==> src/rtl/clock_divider_bank.sv <==
// clock_divider_bank
//   Bank of N independent programmable dividers running from one clock.
//   Each channel outputs a 50% duty divided clock (period 2*(D+1) input
//   cycles) and a one-cycle tick every D+1 input cycles. A new divisor only
//   becomes active at a period boundary, so the divided clocks never glitch.
//   A global sync_restart puts every channel back to phase zero on one edge.
//
// Ports
//   clk_in          system clock, all logic on its rising edge
//   rst_n           asynchronous active-low reset
//   cfg_we          configuration write strobe (one cycle)
//   cfg_chan        channel addressed by the write; out-of-range is ignored
//   cfg_div         divisor D for the channel's pending register
//   cfg_en          enable bit for the channel, written together with cfg_div
//   sync_restart    one-cycle pulse, restarts all channels in phase
//   clk_out[N]      registered divided clocks
//   tick[N]         registered one-cycle strobes
//   active_div_ch0  divisor currently in use by channel 0 (debug view)
//
// Handshake: cfg_we is a valid-only strobe. The bank is always ready, so
// every cycle with cfg_we high is accepted on that same rising edge; there
// is no back-pressure and no ready output.
module clock_divider_bank #(
  parameter int                     N_CHANNELS  = 4,
  parameter int                     CNT_WIDTH   = 32,
  parameter logic [CNT_WIDTH-1:0]   DEFAULT_DIV = CNT_WIDTH'(49_999_999),
  parameter logic [N_CHANNELS-1:0]  DEFAULT_EN  = {N_CHANNELS{1'b1}},
  // Derived from N_CHANNELS; not meant to be overridden.
  parameter int                     CHAN_W      = (N_CHANNELS > 1) ? $clog2(N_CHANNELS) : 1
) (
  input  logic                  clk_in,
  input  logic                  rst_n,
  input  logic                  cfg_we,
  input  logic [CHAN_W-1:0]     cfg_chan,
  input  logic [CNT_WIDTH-1:0]  cfg_div,
  input  logic                  cfg_en,
  input  logic                  sync_restart,
  output logic [N_CHANNELS-1:0] clk_out,
  output logic [N_CHANNELS-1:0] tick,
  output logic [CNT_WIDTH-1:0]  active_div_ch0
);

  for (genvar gi = 0; gi < N_CHANNELS; gi++) begin : g_ch
    localparam logic [CHAN_W-1:0] IDX = CHAN_W'(gi);

    logic                 r_en;
    logic [CNT_WIDTH-1:0] r_pend;
    logic [CNT_WIDTH-1:0] r_act;
    logic [CNT_WIDTH-1:0] r_cnt;
    logic                 r_clk;
    logic                 r_tick;

    logic w_wr;
    logic w_hold;
    logic w_term;

    // Addresses at or above N_CHANNELS match no IDX, so they are dropped.
    assign w_wr   = cfg_we && (cfg_chan == IDX);
    // Restart and disable share one behaviour: park at phase zero and keep
    // active_div tracking pending, so the next run starts with the new D.
    assign w_hold = sync_restart || !r_en;
    // Equality is enough: active_div only changes while the counter is (or
    // is being forced to) zero, so the counter can never pass it.
    assign w_term = (r_cnt == r_act);

    always_ff @(posedge clk_in or negedge rst_n) begin
      if (!rst_n) begin
        r_en   <= DEFAULT_EN[gi];
        r_pend <= DEFAULT_DIV;
        r_act  <= DEFAULT_DIV;
        r_cnt  <= '0;
        r_clk  <= 1'b0;
        r_tick <= 1'b0;
      end else begin
        // The write lands in pending/en; the counting logic below still sees
        // the pre-edge values, which gives the one-period divisor latency and
        // the next-edge enable latency.
        if (w_wr) begin
          r_pend <= cfg_div;
          r_en   <= cfg_en;
        end
        if (w_hold) begin
          r_cnt  <= '0;
          r_clk  <= 1'b0;
          r_tick <= 1'b0;
          r_act  <= r_pend;
        end else if (w_term) begin
          r_cnt  <= '0;
          r_clk  <= ~r_clk;
          r_tick <= 1'b1;
          r_act  <= r_pend;
        end else begin
          r_cnt  <= r_cnt + CNT_WIDTH'(1);
          r_tick <= 1'b0;
        end
      end
    end

    assign clk_out[gi] = r_clk;
    assign tick[gi]    = r_tick;

    if (gi == 0) begin : g_dbg
      assign active_div_ch0 = r_act;
    end
  end

endmodule

==> config.mk <==
export PLATFORM = asap7
export DESIGN_NAME = clock_divider_bank
export DESIGN_NICKNAME = d
export VERILOG_FILES = /design/src/rtl/clock_divider_bank.sv
export SDC_FILE = /design/constraint.sdc
export NUM_CORES = 1
export LEC_CHECK = 0
export ABC_AREA = 1
export BUFFER_PORTS_ARGS = -buffer_cell BUFx2_ASAP7_75t_R
export CAP_MARGIN = 25
export CORE_MARGIN = 0.75
export CORE_UTILIZATION = 25
export CORNER = TC
export CTS_CLUSTER_DIAMETER = 15
export DETAILED_ROUTE_END_ITERATION = 16
export MAX_ROUTING_LAYER = M5
export PLACE_DENSITY_LB_ADDON = 0.08
export SYNTH_ARGS = -nofsm -noshare
export SYNTH_HDL_FRONTEND = slang
export SYNTH_SLANG_ARGS = --single-unit
==> constraint.sdc <==
# times in ps, capacitances in fF
create_clock -name clk_in -period 670 [get_ports clk_in]
set_clock_uncertainty 20 [all_clocks]
set_input_delay 33.5 -clock clk_in [delete_from_list [all_inputs] [get_ports clk_in]]
set_output_delay 33.5 -clock clk_in [all_outputs]
set_load 5 [all_outputs]
==> results.md <==
Yosys:
- In this run, distinct cell masters in the synthesized netlist total 29.
- The synthesized design contains 396 register bits.
- The average instance in the mapped netlist occupies 0.138 sq um.
- For this run, the number of Yosys warnings is 1.
- The count of mapped cells out of synthesis is 2594.
- The area of the mapped netlist is 358 sq um.
- For this run, the register share of the synthesized area comes to 0.419.

Setup path:
- The kind of start point of the critical path is a flop.
- The worst-path maximum fanout is 20.
- For the worst setup path, the data required time is 730 ps.
- For the worst setup path, the data arrival time is 470 ps.
- The critical path class is flop to flop.
- STA classifies the critical path endpoint as a flop.

STA:
- The max-slew headroom at the worst pin is 0.139.
- The total count of hold-check failures in the final report is 0.
- Of the available clock period, the critical path in the final layout requires 0.612.
- The max-slew violation total from the final report is 0.
- The minimum period implied by the final worst setup slack is 410 ps.
- The pin slew with the least headroom to its limit is 276 ps.
- The peak clock frequency supported by timing is 2.44 GHz.
- Setup violations remaining at the end of the flow were counted as 0.
- Summed over all failing endpoints, the final setup total negative slack is 0 ps.
- Setup repair after global routing left no endpoint under its margin.

Detailed routing:
- The post-detailed-route via-to-cell ratio is 6.28.
- The final routed wire length divided by cell count is 2.42 um.
- The number of detailed-routing iterations run before antenna repair is 4.
- The M2 wire length is 3.82 mm.
- The total DRC errors in the routed layout is 0.
- The wire length on M3 is 4.29 mm.
- The violation count after the first detailed-routing iteration is 370.
- The number of antenna-violating nets in the routed design is 0.
- The routed design uses 291 um of M4 wire.
- Detailed routing inserted a total of 22200 vias.
- The final layout contains routed wiring with a total length of 8.55 mm.

Clock network:
- The tree is rooted in a BUFx8_ASAP7_75t_R.
- The maximum buffer depth of the clock tree is 3.
- For this design, the sink count on the clock tree is 396.
- TritonCTS built the clock tree.
- The post-CTS setup buffer count is 0.
- Clock-pin slew was measured on the worst setup and hold paths at 17 ps.
- In this run, CTS created clock tree buffers numbering 27.
- The number of hold buffers added after CTS is 171.
- The insertion delay to the later sink of the worst-skew pair is 102 ps.
- In this run the number of H-tree levels came out at 1.

Global route:
- The total routing resource utilization after global routing is 0.0856.
- After global routing the overflow that remains totals 0.
- The first global-routing pass estimated 12.8 mm of wire.
- The pin count of the biggest net entering global routing is 99.
- The via count of the first global-routing pass is 20800.

Power and ir drop:
- The power per standard cell area is 4770 nW/um^2.
- The standby leakage power is 259 nW.
- Total power for the finished layout comes to 0.00194 W.
- The worst IR drop on VDD is 0.00224 V.

Floorplanning:
- The count of standard-cell rows is 139.
- The floorplan die area is 1550 sq um.
- The I/O pin count is 79.
- For this configuration, the core starts out at a cell density of 0.253.
- The core outline area is 1420 sq um.
- The chip width is 39.4 um.
- The height of the die is 39.4 um.

Run:
- Across the run, the number of max-cap violations was 0.

Min path:
- The classification of the worst-slack hold path is input port to flop.

Final layout:
- The area overhead of the layout relative to synthesis is 13.9%.
- Of the cells placed in the final design, the portion with a size suffix greater than 1 is 0.253.
- The layout has 6628 filler cells.
- The area taken by flip-flops and latches is 150 sq um.
- The number of antenna cells inserted is 0.
- The number of nets in the final layout is 3202.
- In the final layout, the multi-input gates occupy 183 sq um.

Placed design:
- The half-perimeter wire length after detailed placement is 5.92 mm.
- The congestion estimate from routability-driven global placement came to 0.606.
- The number of port buffers is 78.

Status:
- The flow ran to the end, and the final reports show no timing, DRC or antenna violations.
## per-layer routing
metal,share of wire,global-route usage,vias to the layer above
M5,0.017,0.00776,0
M2,0.45,0.163,13100
M4,0.034,0.00887,88
M1,-,-,8491
M7,0,-,-
M3,0.50,0.138,505
M6,0,-,0
## final timing paths
| kind | slack, ps | to | cells after the start | start |
|---|---|---|---|---|
| min in group asynchronous | 17 | g_ch[1].r_pend[31]$_DFFE_PN0P_ | 5 | rst_n |
| max in group asynchronous | 404 | g_ch[2].r_pend[21]$_DFFE_PN1P_ | 7 | rst_n |
| worst min-delay path | 7 | g_ch[0].r_pend[12]$_DFFE_PN1P_ | 5 | cfg_div[12] |
| worst min register to register | 44 | g_ch[3].r_act[3]$_DFFE_PN1P_ | 3 | g_ch[3].r_pend[3]$_DFFE_PN1P_ |
| worst max register to register | 260 | active_div_ch0[8]$_DFFE_PN0P_ | 9 | g_ch[0].r_cnt[24]$_DFF_PN0_ |
| worst max-delay path | 260 | active_div_ch0[8]$_DFFE_PN0P_ | 9 | g_ch[0].r_cnt[24]$_DFF_PN0_ |
## synthesized netlist by cell type
library cell,n,area share
XNOR2x1_ASAP7_75t_R,10,0.0049
INVx3_ASAP7_75t_R,1,0.00020
AND5x1_ASAP7_75t_R,1,0.00033
BUFx6f_ASAP7_75t_R,4,0.0016
AND4x1_ASAP7_75t_R,9,0.0026
NAND3x1_ASAP7_75t_R,24,0.011
NAND2x2_ASAP7_75t_R,1,0.00041
AND2x4_ASAP7_75t_R,1,0.00041
NOR3x1_ASAP7_75t_R,10,0.0045
OAI21x1_ASAP7_75t_R,153,0.050
BUFx4f_ASAP7_75t_R,2,0.00065
TIEHIx1_ASAP7_75t_R,1,0.00012
AND2x2_ASAP7_75t_R,114,0.028
OA21x2_ASAP7_75t_R,38,0.011
AOI21x1_ASAP7_75t_R,14,0.0046
AO21x1_ASAP7_75t_R,108,0.026
XOR2x2_ASAP7_75t_R,201,0.090
DFFASRHQNx1_ASAP7_75t_R,396,0.42
INVx2_ASAP7_75t_R,3,0.00049
BUFx2_ASAP7_75t_R,105,0.021
OR2x2_ASAP7_75t_R,3,0.00073
XNOR2x2_ASAP7_75t_R,120,0.054
OR3x1_ASAP7_75t_R,16,0.0039
BUFx3_ASAP7_75t_R,16,0.0039
NOR2x1_ASAP7_75t_R,363,0.089
AND3x1_ASAP7_75t_R,43,0.010
OR4x1_ASAP7_75t_R,10,0.0028
INVx1_ASAP7_75t_R,350,0.043
NAND2x1_ASAP7_75t_R,477,0.12
## cell usage in the layout, fill, tap and decap left out, drive strengths merged
master	instances
AO21	108
NOR3	10
AND5	1
OR3	16
OR2	3
TIEHI	396
BUF	313
DFFASRHQN	396
NAND2	478
XNOR2	130
NOR2	363
AND2	115
INV	360
CKINVDC	1
AOI21	14
AND4	9
NAND3	24
OR4	10
OAI21	153
XOR2	201
OA21	38
AND3	43
## registers in the layout (all words and copies together), names as in the netlist
register,cells
g_ch.r_en,4
active_div_ch0,32
g_ch.r_clk,4
g_ch.r_pend,128
g_ch.r_act,96
g_ch.r_cnt,128
g_ch.r_tick,4
## layout make-up
type                       count  share of cell area
sequential                   396               0.368
multi-input combinational   1716               0.448
tie                          396              0.0424
tap                          348              0.0249
timing repair buffer         272              0.0513
clock buffer                  41              0.0256
inverter                     354              0.0383
clock inverter                 7             0.00211
## power by group
group	internal [W]	switching, W	leakage [nW]	total (W)
sequential	0.000642	0.0000936	64.7	0.000736
clock	0.000330	0.000279	16.9	0.000609
combinational	0.000282	0.000317	177	0.000600
## worst max-delay path, cell delays in order, from the launching register on
cell,delay (ps)
DFFASRHQNx1_ASAP7_75t_R,87
XOR2x2_ASAP7_75t_R,39
NOR2x1_ASAP7_75t_R,13
NAND2x1_ASAP7_75t_R,12
NOR2x1_ASAP7_75t_R,13
NAND2x1_ASAP7_75t_R,11
NOR2x1_ASAP7_75t_R,68
BUFx3_ASAP7_75t_R,68
OAI21x1_ASAP7_75t_R,20
NAND2x1_ASAP7_75t_R,20
## cells by family after synthesis
| group | after synthesis | synth area share |
|---|---|---|
| XOR/XNOR | 331 | 0.149 |
| AO/OA/AOI/OAI | 313 | 0.0916 |
| other | 1 | 0.000122 |
| buffers and inverters | 481 | 0.0710 |
| AND/OR/NAND/NOR | 1072 | 0.270 |
| flip-flops | 396 | 0.419 |
## stage by stage
stage                     std cells  worst slack (ps)  instance area, sq um  hold WS [ps]   util
after global placement         3310               253                   384          26.4  0.271
after detailed placement       3310               255                   384          26.5  0.271
after floorplan                2989               323                   376         -13.2      -
final                          3530               260                   408          7.45  0.288
after CTS                      3529               254                   408         0.214  0.288
after global routing           3530               243                   408          1.09  0.288
Note: power is estimated with default switching activity, not from simulation.
